`src/rtl/serial_subtractor.sv`:
```
// Bit-serial N-bit subtractor: diff = a - b - bi, one bit per clock, LSB first.
// Result, borrow-out and signed overflow stay registered until the next completion.
module serial_subtractor #(
  parameter int N = 4
) (
  input  logic         clk,
  input  logic         rst_n,
  input  logic         start,
  input  logic [N-1:0] a,
  input  logic [N-1:0] b,
  input  logic         bi,
  output logic         busy,
  output logic         done,
  output logic [N-1:0] diff,
  output logic         bo,
  output logic         ovf
);

  localparam int CW = $clog2(N + 1);

  typedef enum logic {IDLE, SHIFT} state_t;

  state_t         r_state, w_state_next;
  logic [N-1:0]   r_a, r_b, r_res, r_diff, w_res_next;
  logic [CW-1:0]  r_cnt;
  logic           r_br, r_bo, r_ovf, r_done;
  logic           w_bit_a, w_bit_b, w_d, w_br_next, w_last, w_accept;

  always_comb begin
    w_bit_a   = r_a[0];
    w_bit_b   = r_b[0];
    w_d       = w_bit_a ^ w_bit_b ^ r_br;
    w_br_next = (~w_bit_a & w_bit_b) | (~(w_bit_a ^ w_bit_b) & r_br);
    w_accept  = (r_state == IDLE) && start;
    w_last    = (r_state == SHIFT) && (r_cnt == CW'(N - 1));
    // Shift-then-patch keeps the MSB insert valid for N = 1.
    w_res_next        = r_res >> 1;
    w_res_next[N-1]   = w_d;
  end

  always_comb begin
    w_state_next = r_state;
    case (r_state)
      IDLE:    if (start)  w_state_next = SHIFT;
      SHIFT:   if (w_last) w_state_next = IDLE;
      default: w_state_next = IDLE;
    endcase
  end

  always_ff @(posedge clk or negedge rst_n) begin
    if (!rst_n) r_state <= IDLE;
    else        r_state <= w_state_next;
  end

  always_ff @(posedge clk or negedge rst_n) begin
    if (!rst_n) begin
      r_a    <= '0;
      r_b    <= '0;
      r_br   <= 1'b0;
      r_cnt  <= '0;
      r_res  <= '0;
      r_diff <= '0;
      r_bo   <= 1'b0;
      r_ovf  <= 1'b0;
      r_done <= 1'b0;
    end else begin
      r_done <= w_last;
      if (w_accept) begin
        r_a   <= a;
        r_b   <= b;
        r_br  <= bi;
        r_cnt <= '0;
        r_res <= '0;
      end else if (r_state == SHIFT) begin
        r_a   <= r_a >> 1;
        r_b   <= r_b >> 1;
        r_br  <= w_br_next;
        r_res <= w_res_next;
        r_cnt <= r_cnt + CW'(1);
      end
      // On the MSB step r_br is the borrow into the MSB, w_br_next the borrow out.
      if (w_last) begin
        r_diff <= w_res_next;
        r_bo   <= w_br_next;
        r_ovf  <= r_br ^ w_br_next;
      end
    end
  end

  assign busy = (r_state == SHIFT);
  assign done = r_done;
  assign diff = r_diff;
  assign bo   = r_bo;
  assign ovf  = r_ovf;

endmodule

```
`config.mk`:
```
export PLATFORM = ihp-sg13g2
export DESIGN_NAME = serial_subtractor
export DESIGN_NICKNAME = d
export VERILOG_FILES = /design/src/rtl/serial_subtractor.sv
export SDC_FILE = /design/constraint.sdc
export NUM_CORES = 1
export LEC_CHECK = 0
export ABC_AREA = 1
export BUFFER_PORTS_ARGS = -buffer_cell sg13g2_buf_1
export CAP_MARGIN = 20
export CORE_AREA = 24 24 87 90
export DETAILED_ROUTE_END_ITERATION = 16
export DIE_AREA = 0 0 111 114
export PLACE_DENSITY = 0.82
export REMOVE_ABC_BUFFERS = 1
export SLEW_MARGIN = 20
export SYNTH_ARGS = -nofsm -noshare
export SYNTH_HDL_FRONTEND = slang
export SYNTH_SLANG_ARGS = --single-unit
```
`constraint.sdc`:
```
create_clock -name clk -period 0.9 [get_ports clk]
set_input_delay 0.045 -clock clk [delete_from_list [all_inputs] [get_ports clk]]
set_output_delay 0.045 -clock clk [all_outputs]
set_load 0.05 [all_outputs]
```
; ---- Word-level counts from Yosys, hierarchy flattened
; Cells that the tools add are included.
[op_classes]
reduce_logical = 3
shift = 0
n_addsub = 1
magnitude_cmp = 0
mux = 13
n_bitwise = 9
div = 0
mul = 0
eq_ne = 1
[ops]
columns = op, n
row1 = $mux W4, 6
row2 = $mux W3, 2
row3 = $mux W1, 4
row4 = $add A3 B1 Y3 const B, 1
row5 = $eq A3 B2 Y1 const B, 1
row6 = $not A1 Y1, 3
row7 = $xor A1 B1 Y1, 3
row8 = $and A1 B1 Y1, 2
row9 = $logic_and A1 B1 Y1, 2
row10 = $pmux W1 S2, 1
row11 = $reduce_bool A2 Y1, 1
row12 = $or A1 B1 Y1, 1
[totals]
output_inout_bits = 8
mem_count = 0
elab_cells = 37
mem_bits_ro = 0
ramBits = 0
ff_bits = 24
latchBits = 0

; ---- Logic depth before layout (Yosys ltp)
; Gate-level depths: netlist of run 1.
[depth]
depth_word = 6
ltp_mapped = 6
ltp_nobuf = 6

; ---- Least setup slack after synthesis of run 1
; Ideal clock, no wire load.
[synth_timing]
path_type = reg-to-reg
from = register r_state (netlist: busy)
to = register r_diff[2] (netlist: diff[2])
slack_ns = -0.011
period_less_slack_ns = 0.911
t_arrival_ns = 0.789
required_ns = 0.778
path_stages_with_launch = 6
path_cell_list = dfrbpq_1 > nand3_1 > nor2_2 > buf_8 > nor2_2 > a21oi_2
[synth_between]
elab_chain_cells = 1
[synth_rtl]
columns = item, line
row1 = "start, declared", 23  ; state_t r_state, w_state_next;
row2 = "start signal, assigned", 52  ; else r_state <= w_state_next;
row3 = $logic_and A1 B1 Y1, 35  ; w_last = (r_state == SHIFT) && (r_cnt == CW'(N - 1));
row4 = net w_last, 27  ; logic w_bit_a, w_bit_b, w_d, w_br_next, w_last, w_accept;
row5 = "end signal, assigned", 83  ; r_diff <= w_res_next;
row6 = "end, declared", 24  ; logic [N-1:0] r_a, r_b, r_res, r_diff, w_res_next;
; The timed path passes the listed nets, and every way through them passes these cells.
; A chain may end at the register's enable or synchronous reset.

; ---- Worst setup path in the final report of run 1
[layout_timing]
from = register r_state (netlist: busy)
to = output port busy
[layout_rtl]
columns = item, line
row1 = "end, declared", 12  ; output logic busy,
; No word-level cell between the ends.

==> results of run 1 <==
routing by layer:
| metal | GRT usage | up-vias | part of all wire |
|---|---|---|---|
| Metal1 | - | 426 | - |
| Metal2 | 0.1018 | 346 | 0.58 |
| Metal3 | 0.05314 | 19 | 0.40 |
| Metal4 | 0 | 0 | 0.016 |
| Metal5 | 0 | - | 0 |
timing repair:
action / in CTS / in global routing
pin swaps: 0 / 1
resized for setup: 3 / 2
endpoints found under the hold margin: 0 / 0
setup endpoints to repair: 1 / 2
state kept, by name, indices dropped and copies added (netlist names):
register and count:
done 1, busy 1, r_res 3, r_br 1
diff 4, bo 1, r_a 4, r_b 4
r_cnt 3, ovf 1
critical path, delay by kind of cell, from the launching register on:
kind	cells	cell delay, ns
buffers and inverters	3	0.37
DFF	1	0.22
cell usage after synthesis:
master     n  area [um2]
a21oi_2    1       14.52
xor2_1     1       14.52
dfrbpq_1  23        1127
nand2_2    2       21.77
nor2_2     3       32.66
o21ai_1   10       90.72
buf_8      1       23.59
nand2_1   34       246.8
inv_2      1       7.258
buf_4      2       29.03
nor2_1     6       43.55
a22oi_1    1       10.85
xnor2_1    1       14.52
inv_1     11       59.88
nand3_1    9       81.65
a21oi_1    3       27.22
layout make-up:
cell class / count / area [um2]
clock buffers: 5 / 45.36
clock inverters: 1 / 5.443
fillers: 215 / 1711
inverters: 12 / 67.13
multi-input cells: 71 / 598.8
flip-flops and latches: 23 / 1127
repair buffers: 29 / 248.6
worst min-delay path by stage:
stage	to	slack, ns	cells past startpoint
global route	r_b[1]$_DFFE_PN0P_	0.008	3
detailed placement	r_b[3]$_DFFE_PN0P_	0.23	3
global placement	r_a[3]$_DFFE_PN0P_	0.22	3
CTS	r_b[3]$_DFFE_PN0P_	0.01	3
floorplan	bo$_DFFE_PN0P_	0.14	0
finish	r_a[3]$_DFFE_PN0P_	0.02	3
logic make-up after synthesis:
group           count (synthesis)  share of synthesized area
flops                          23                     0.6106
simple gates                   54                     0.2311
xor+xnor                        2                    0.01573
buf+inv                        15                    0.06490
compound gates                 15                    0.07766
power by group:
group	total (W)	internal [W]	switching, W
clock network	0.000317	0.000114	0.000202
logic	0.00114	0.000382	0.000757
registers	0.00216	0.00199	0.000172
total	0.00361	0.00248	0.00113
through the flow:
step	power, W	instance area [um2]
2_1_floorplan	0.002920	1793
3_3_place_gp	0.003229	2025
3_5_place_dp	0.003292	2025
4_1_cts	0.003615	2085
5_1_grt	0.003824	2092
6_report	0.003614	2092
layout by cell type (no fill, tap or decap), types with 2 or more instances in the layout:
master	n
buf_2	9
nand2_1	34
inv_1	12
dfrbpq_1	23
o21ai_1	10
buf_4	2
nor2_1	6
nor2_2	3
buf_1	22
nand2_2	2
a21oi_1	3
nand3_1	9
==> summary.txt, run 1 <==
Timing
  – Final hold viol count: 0
  – Max-fanout violation count: 0
  – # setup viols final: 0
  – Hold WS: 0.01505 ns
  – Final period util: 0.9241
  – Tmin final: 0.8317 ns
  – Pins over their slew limit: 0
  – Final WS setup: 0.06833 ns
  – Unrepaired setup endpoints after global routing: true
  – Clock Skews: 0.005238 ns
  – Worst-Margin Slew: 0.2240 ns
  – Fin Setup TNS: 0 ns
  – Slew margin rel.: 0.9107
  – FMAX: 1202 MHz

Critical path
  – Crit path to: busy
  – Critical path arrival: 0.79 ns
  – Max incr delay on CP: 0.22 ns
  – Worst R2R Path Depth: 5
  – CP Capture Type: primary output
  – R2r setup slk: 0.07 ns
  – Worst reg2reg startpoint: busy$_DFF_PN0_
  – Maximum fanout along the worst path: 8
  – Reg2reg end: r_br$_DFFE_PN0P_
  – Worst Setup SP: busy$_DFF_PN0_
  – Critical-path top delay cell: dfrbpq_1
  – Cell chain of the critical path: buf_1 > buf_2 > buf_4
  – Setup CP Type: reg -> out
  – Worst Path Required: 0.85 ns
  – Startpoint types: flop

CTS
  – Worst-Skew Late Latency: 0.20 ns
  – Post-CTS setup buffer count: 0
  – Clk root buf: buf_2
  – H-tree levels: 2
  – CTS Sinks: 23
  – Num CTS Buffers: 5
  – Hold buffer count at cts: 0
  – CTS Buffer Depth: 2
  – CTS tree: built
  – Clock slew at the register clock pins of the worst setup and hold paths: 0.07 ns

Final layout
  – Final core occ: 0.5501
  – Layout Nets: 154
  – Finished Layout Cells: 141
  – Antenna cells: 0
  – P&R area growth vs syn: 13.37%
  – Share of layout cells above drive strength 1: 0.1348

Global routing
  – Total gr overflow: 0
  – Vias in the first global route: 786
  – Initial antenna violation count: 0
  – Largest net degree at the start of global routing: 9
  – Total track usage: 0.03706
  – First-pass GRT wire length: 4910 um

Floorplan
  – Die area: 12650 um2
  – CORE AREA: 3803 um2
  – Die Wd: 111 um
  – Tapcell Cnt: 0
  – Cell Rows: 16
  – Initial Util: 0.4852
  – # IOs: 20
  – Die span in y: 114 um

Drt
  – Routed via count: 791
  – Initial DRC count: 98
  – Routed vias/inst: 5.610
  – WL final: 3131 um
  – TritonRoute pass-1 iters: 4
  – Post-DRT Antenna Nets: 0
  – Metal4 wire len: 49 um
  – DR WL Metal3: 1268 um
  – WL per Instance: 22.21 um
  – Metal2 wire length: 1813 um
  – Residual DRC: 0

Power and ir drop
  – Worst IR drop on VDD: 13220 uV
  – Pwr dens: 1728 nW/um2
  – Pleak: 116.3 nW

Logic synthesis
  – Synthesized area: 1845 um2
  – Mapped Cells: 109
  – Mean Syn Cell Area: 16.93 um2
  – YS warnings: 1
  – Yosys reg bits: 23
  – Register area share after synthesis: 0.6106
  – Post-synth cell types: 16

Min path
  – Worst hold-check path type: in -> reg
  – Hold_sp: a[3]

Place
  – Input/output buffers: 19
  – DP HPWL: 2514 um
  – Place WS: 0.09347 ns
  – GP Congestion: 0.4960
  – Placed cell count: 135

Run status
  – Status: complete, no violations

Job
  – Max Cap Viol: 0
Power figures use the tool's default switching activity.
==> run 2, diff against run 1 <==
==> constraint.sdc (replaced) <==
create_clock -name clk -period 0.9 [get_ports clk]
set_input_delay 0.09 -clock clk [delete_from_list [all_inputs] [get_ports clk]]
set_output_delay 0.09 -clock clk [all_outputs]
set_load 0.02 [all_outputs]
==> run 2 against run 1 <==
Compared with the run above:
- clock skew up 0.0043 ns
- clock power about the same
- hold slack better by 0.038 ns
- die area unchanged
- cell count up 2.1%
==> summary.txt, run 2 (synthesized netlist as in run 1, its figures left out) <==
Run status
  – Status: complete, no violations

Critical path
  – Setup CP Type: reg -> out
  – Maximum fanout along the worst path: 8 (unchanged)
  – Worst R2R Path Depth: 5 (unchanged)
  – Cell chain of the critical path: buf_1 > buf_1 > buf_8 > buf_8
  – Startpoint types: flop
  – Critical path arrival: 0.74 ns (-0.05 ns)
  – Critical-path top delay cell: dfrbpq_2
  – Max incr delay on CP: 0.21 ns (about the same)
  – Worst Path Required: 0.81 ns (-0.04 ns)
  – CP Capture Type: primary output

Floorplan
  – Tapcell Cnt: 0 (unchanged)
  – Cell Rows: 16 (unchanged)
  – CORE AREA: 3803 um2 (unchanged)
  – Die area: 12650 um2 (unchanged)
  – Die Wd: 111 um (unchanged)
  – Initial Util: 0.4852 (unchanged)
  – Die span in y: 114 um (unchanged)
  – # IOs: 20 (unchanged)

Timing
  – Unrepaired setup endpoints after global routing: true
  – Max-fanout violation count: 0 (unchanged)
  – Final hold viol count: 0 (unchanged)
  – Final period util: 0.9239 (about the same)
  – Pins over their slew limit: 0 (unchanged)
  – Clock Skews: 0.009541 ns (+0.004303 ns)
  – Tmin final: 0.8315 ns (-0.0001873 ns)
  – FMAX: 1203 MHz (about the same)
  – Worst-Margin Slew: 0.2020 ns (-0.02199 ns)
  – # setup viols final: 0 (unchanged)
  – Slew margin rel.: 0.9195 (+0.008768)

Final layout
  – Antenna cells: 0 (unchanged)
  – Most frequent cells in the layout: 34 x nand2_1, 26 x buf_1, 22 x dfrbpq_1
  – Most common cell after layout, fill and taps aside: nand2_1
  – Final core occ: 0.5668 (+0.01670)
  – Layout Nets: 157 (+1.9%)
  – P&R area growth vs syn: 16.81%
  – Finished Layout Cells: 144 (+2.1%)
  – Share of layout cells above drive strength 1: 0.1389 (+0.004137)

Power and ir drop
  – Pwr dens: 1642 nW/um2 (-5.0%)
  – Overall power: 0.003539 W (-2.1%)
  – Sw Pwr: 0.0009892 W (-13%)
  – Pleak: 115.6 nW (-0.60%)
  – Int Pwr: 0.002550 W (+2.7%)
  – Worst IR drop on VDD: 8856 uV (-33%)
  – Sw Ratio: 0.2795 (-0.03355)
  – Combinational power share: 0.299 (-0.016)
  – Clock Power Share: 0.090 (+0.002)
  – Register share of total power: 0.612 (+0.015)

Global routing
  – Vias in the first global route: 857 (+9.0%)
  – Total track usage: 0.03878 (+0.001726)
  – Initial antenna violation count: 0 (unchanged)
  – Total gr overflow: 0 (unchanged)
  – First-pass GRT wire length: 5212 um (+6.2%)
  – Largest net degree at the start of global routing: 9 (unchanged)

Place
  – Input/output buffers: 19 (unchanged)
  – DP HPWL: 2545 um (+1.2%)
  – Placed cell count: 138 (+2.2%)
  – GP Congestion: 0.4967 (+0.14%)

CTS
  – CTS Buffer Depth: 2 (unchanged)
  – Clk root buf: buf_2
  – CTS tree: built
  – Num CTS Buffers: 5 (unchanged)
  – Post-CTS setup buffer count: 0 (unchanged)
  – Hold buffer count at cts: 0 (unchanged)
  – Worst-Skew Late Latency: 0.20 ns (about the same)
  – H-tree levels: 2 (unchanged)
  – Clock slew at the register clock pins of the worst setup and hold paths: 0.07 ns (about the same)
  – CTS Sinks: 23 (unchanged)

Drt
  – Initial DRC count: 45 (-54%)
  – WL final: 3165 um (+1.1%)
  – Routed via count: 823 (+4.0%)
  – Routed vias/inst: 5.715 (+1.9%)
  – Post-DRT Antenna Nets: 0 (unchanged)
  – WL per Instance: 21.98 um (-1.0%)
  – Residual DRC: 0 (unchanged)
  – TritonRoute pass-1 iters: 4 (unchanged)

Min path
  – Worst hold-check path type: in -> reg
  – WHS Path Cells: 3 (unchanged)

Job
  – Max Cap Viol: 0 (unchanged)
[run 2: cell count changes in the layout (fill, tap and decap cells not counted), sizes merged]
cell  previous run  this run
buf             34        37
[run 2: critical path: cells and delay by family, from the launching register on]
| family | cells | cell delay [ns] |
|---|---|---|
| buffers and inverters | 4 | 0.34 |
| flip-flops | 1 | 0.21 |
[run 2: timing repair]
action | in CTS | in global routing
resized for setup | 3 | 4
setup endpoints to repair | 1 | 4
cloned | 0 | 0
[run 2: final cells by class]
| class | count | area (um2) |
|---|---|---|
| clock inverter | 1 | 5.443 |
| timing repair buffer | 32 | 306.6 |
| clock buffer | 5 | 45.36 |
| sequential | 23 | 1129 |
| multi-input combinational | 71 | 602.4 |
| inverter | 12 | 67.13 |
| fill | 201 | 1647 |
[run 2: final timing paths]
kind                                      startpoint                    to  slack [ns]
worst max register to register  r_cnt[0]$_DFFE_PN0P_   diff[1]$_DFFE_PN0P_        0.08
worst max-delay path                  busy$_DFF_PN0_                  busy        0.07
min in group asynchronous                      rst_n  r_res[3]$_DFFE_PN0P_        0.22
worst min-delay path                            b[3]    r_b[3]$_DFFE_PN0P_        0.05
worst min register to register  r_res[1]$_DFFE_PN0P_   diff[0]$_DFFE_PN0P_        0.29
max in group asynchronous                      rst_n  r_cnt[0]$_DFFE_PN0P_        0.49
[run 2: per-stage QoR]
step                hold slack [ns]  setup WS, ns  setup TNS (ns)  instance area (um2)
finish                      0.05330       0.06851               0                 2156
global route                0.03553      -0.01283        -0.02017                 2156
CTS                         0.04800      0.001713               0                 2136
detailed placement           0.2650       0.03647               0                 2067
global placement             0.2630        0.1245               0                 2059
floorplan                    0.1870      -0.09591         -0.3974                 1793
[run 2: power by group through the flow]
stage | clock network, W | registers (W) | logic [W]
2_1_floorplan | 0 | 0.00226 | 0.000493
3_3_place_gp | 0 | 0.00217 | 0.000916
3_5_place_dp | 0 | 0.00219 | 0.000979
4_1_cts | 0.000327 | 0.00216 | 0.00103
5_1_grt | 0.000376 | 0.00220 | 0.00120
6_report | 0.000318 | 0.00216 | 0.00106
[run 2: per-layer routing]
layer   share of wire  vias to the layer above  wire length, um  track usage
Metal1              -                      434                -            -
Metal2           0.57                      367             1797       0.1068
Metal3           0.39                       22             1234      0.05541
Metal4          0.042                        0              132            0
Metal5              0                        -                0            0
==> run 3, diff against run 2 <==
--- a/config.mk
+++ b/config.mk
@@ -5,7 +5,6 @@
 export SDC_FILE = /design/constraint.sdc
 export NUM_CORES = 1
 export LEC_CHECK = 0
-export ABC_AREA = 1
 export BUFFER_PORTS_ARGS = -buffer_cell sg13g2_buf_1
 export CAP_MARGIN = 20
 export CORE_AREA = 24 24 87 90
==> run 3 against run 2 <==
Compared with the run above:
- critical path depth unchanged
- fmax increased by 1.6%
- synthesized area decreased by 0.20%
- sequential power about the same
- core utilization decreased by 0.52 points
- non-clock buffer count decreased by 3
- critical endpoint is now ovf$_DFFE_PN0P_
- global-route usage decreased by 0.39 points
==> summary.txt, run 3 <==
Critical path
  – Worst reg2reg startpoint: r_cnt[0]$_DFFE_PN0P_
  – Startpoint types: flop
  – Worst Path Required: 0.99 ns (+0.18 ns)
  – Maximum fanout along the worst path: 8 (unchanged)
  – R2r setup slk: 0.08 ns (about the same)
  – Worst R2R Path Depth: 4 (-1)
  – Reg2reg end: ovf$_DFFE_PN0P_
  – Critical path arrival: 0.91 ns (+0.17 ns)
  – CP Capture Type: flop
  – Setup CP Type: reg -> reg

Logic synthesis
  – Ys flop type: dfrbpq_1
  – Synth cell count leaders: 23 x dfrbpq_1, 10 x nand2_1, 9 x a21oi_1, 9 x o21ai_1, 8 x mux2_1
  – Largest cells by area after synthesis: dfrbpq_1 61%, mux2_1 7.9%, a21oi_1 4.4%
  – Most frequent cell after synthesis: dfrbpq_1
  – YS warnings: 1 (unchanged)
  – Post-synth top area share: 0.6119 (+0.001228)
  – Post-synth top area cell: dfrbpq_1
  – Post-synth cell types: 22 (+6)
  – Synthesized area: 1842 um2 (-0.20%)
  – Yosys reg bits: 23 (unchanged)
  – Register area share after synthesis: 0.6119 (+0.001228)
  – Mapped Cells: 93 (-15%)
  – Mean Syn Cell Area: 19.80 um2 (+17%)

Timing
  – Pins over their slew limit: 0 (unchanged)
  – Final hold viol count: 0 (unchanged)
  – Slew margin rel.: 0.9101 (-0.009319)
  – Max-fanout violation count: 0 (unchanged)
  – # setup viols final: 0 (unchanged)
  – Worst-Margin Slew: 0.2253 ns (+0.02337 ns)
  – Final period util: 0.9097 (-0.01420)
  – Tmin final: 0.8187 ns (-0.01278 ns)
  – Fin Setup TNS: 0 ns (unchanged)
  – Clock Skews: 0.007267 ns (-0.002274 ns)
  – FMAX: 1221 MHz (+1.6%)
  – Unrepaired setup endpoints after global routing: false

Final layout
  – Final instance area: 2136 um2 (-0.93%)
  – Most frequent cells in the layout: 23 x buf_1, 22 x dfrbpq_1, 10 x nand2_1
  – Layout Nets: 137 (-13%)
  – Most common cell after layout, fill and taps aside: buf_1
  – Antenna cells: 0 (unchanged)
  – Final core occ: 0.5615 (-0.005248)
  – Share of layout cells above drive strength 1: 0.1290 (-0.009857)
  – P&R area growth vs syn: 15.96%
  – Finished Layout Cells: 124 (-14%)
  – Fillers: 216 (+7.5%)

Floorplan
  – Cell Rows: 16 (unchanged)
  – CORE AREA: 3803 um2 (unchanged)
  – Die span in y: 114 um (unchanged)
  – Initial Util: 0.4843 (-0.0009543)
  – # IOs: 20 (unchanged)
  – Die Wd: 111 um (unchanged)
  – Tapcell Cnt: 0 (unchanged)
  – Die area: 12650 um2 (unchanged)

Drt
  – Residual DRC: 0 (unchanged)
  – Routed vias/inst: 5.710 (about the same)
  – Post-DRT Antenna Nets: 0 (unchanged)
  – Initial DRC count: 47 (+4.4%)
  – WL final: 2844 um (-10%)
  – TritonRoute pass-1 iters: 3 (-1)
  – Routed via count: 708 (-14%)
  – WL per Instance: 22.94 um (+4.4%)

Min path
  – WHS Path Cells: 3 (unchanged)
  – Hold_sp: a[3]
  – Hold endpoint: r_a[3]$_DFFE_PN0P_
  – Worst hold-check path type: in -> reg

Place
  – Placed Area: 2052 um2 (-0.70%)
  – Placed cell count: 118 (-14%)
  – GP Congestion: 0.4981 (+0.28%)
  – DP HPWL: 2313 um (-9.1%)
  – Input/output buffers: 19 (unchanged)

Power and ir drop
  – Sw Pwr: 0.0008591 W (-13%)
  – Pleak: 113.3 nW (-2.1%)
  – Sw Ratio: 0.2472 (-0.03231)
  – Worst IR drop on VDD: 8372 uV (-5.5%)
  – Pwr dens: 1627 nW/um2 (-0.88%)
  – Clock Power Share: 0.091 (about the same)
  – Register share of total power: 0.622 (+0.010)
  – Combinational power share: 0.288 (-0.011)
  – Int Pwr: 0.002616 W (+2.6%)

Job
  – Max Cap Viol: 0 (unchanged)

Global routing
  – Total track usage: 0.03484 (-0.003944)
  – Total gr overflow: 0 (unchanged)
  – Initial antenna violation count: 0 (unchanged)
  – Largest net degree at the start of global routing: 9 (unchanged)
  – Vias in the first global route: 733 (-14%)
  – First-pass GRT wire length: 4579 um (-12%)

CTS
  – CTS tree: built
  – H-tree levels: 2 (unchanged)
  – Clk root buf: buf_2
  – Clock slew at the register clock pins of the worst setup and hold paths: 0.07 ns (about the same)
  – Num CTS Buffers: 5 (unchanged)
  – CTS Sinks: 23 (unchanged)
  – CTS Buffer Depth: 2 (unchanged)
  – Hold buffer count at cts: 0 (unchanged)
  – Worst-Skew Late Latency: 0.20 ns (about the same)

Run status
  – Status: complete, no violations
-- run 3: per-stage QoR --
step | power [W] | hold WS [ns] | setup WS (ns)
after CTS | 0.003455 | 0.04962 | 0.02183
after global placement | 0.003094 | 0.2604 | 0.1181
after floorplan | 0.002816 | 0.1870 | -0.1781
after detailed placement | 0.003140 | 0.2672 | 0.06745
final | 0.003475 | 0.05498 | 0.08130
after global routing | 0.003693 | 0.03766 | 0.01429
-- run 3: layout make-up --
class                           instances  area, um2  area share
Multi-Input combinational cell         61      651.4      0.3050
Clock buffer                            5      45.36     0.02124
Clock inverter                          1      5.443    0.002549
Timing Repair Buffer                   29      275.8      0.1291
Sequential cell                        23       1129      0.5285
Inverter                                5      29.03     0.01359
-- run 3: cells by family (layout without fill, tap and decap cells) --
| kind of cell | after synthesis | in the layout | share of synthesized area |
|---|---|---|---|
| muxes | 8 | 8 | 0.07882 |
| DFF | 23 | 23 | 0.6119 |
| AOI/OAI and AO/OA | 22 | 22 | 0.1132 |
| xor gates and xnor gates | 4 | 4 | 0.03153 |
| and+or+nand+nor | 27 | 27 | 0.1301 |
| buffers and inverters | 9 | 40 | 0.03448 |
-- run 3: how the worst max path moves through the flow --
stage                                    start                  end  slack, ns  cells after the start
after floorplan                 busy$_DFF_PN0_       bo$_DFFE_PN0P_      -0.18                      3
after global placement    r_cnt[0]$_DFFE_PN0P_  diff[0]$_DFFE_PN0P_       0.12                      4
after detailed placement        busy$_DFF_PN0_      ovf$_DFFE_PN0P_       0.07                      4
after CTS                       busy$_DFF_PN0_                 busy       0.02                      3
after global routing      r_cnt[0]$_DFFE_PN0P_      ovf$_DFFE_PN0P_       0.01                      4
final                     r_cnt[0]$_DFFE_PN0P_      ovf$_DFFE_PN0P_       0.08                      4
-- run 3: repair_timing --
action / CTS / global route
setup buffers: 0 / 0
resized for setup: 3 / 4
endpoints found under the setup margin: 1 / 3
-- run 3: critical path, stage by stage, from the launching register on --
cell	delay, ns
dfrbpq_1	0.24
nand2_2	0.09
nor3_2	0.08
buf_4	0.14
mux2_1	0.17
-- run 3: power by group through the flow --
stage | Clock (W) | Combinational, W | Sequential, W
floorplan | 0 | 0.000554 | 0.00226
global placement | 0 | 0.000933 | 0.00216
detailed placement | 0 | 0.000955 | 0.00219
CTS | 0.000323 | 0.000976 | 0.00216
global route | 0.000369 | 0.00112 | 0.00220
finish | 0.000315 | 0.00100 | 0.00216
-- run 3: metal layers --
metal,GRT usage,routed length [um],vias up
Metal1,-,-,392
Metal2,0.08870,1576,312
Metal3,0.05513,1251,4
Metal4,0,16,0
Metal5,0,0,-
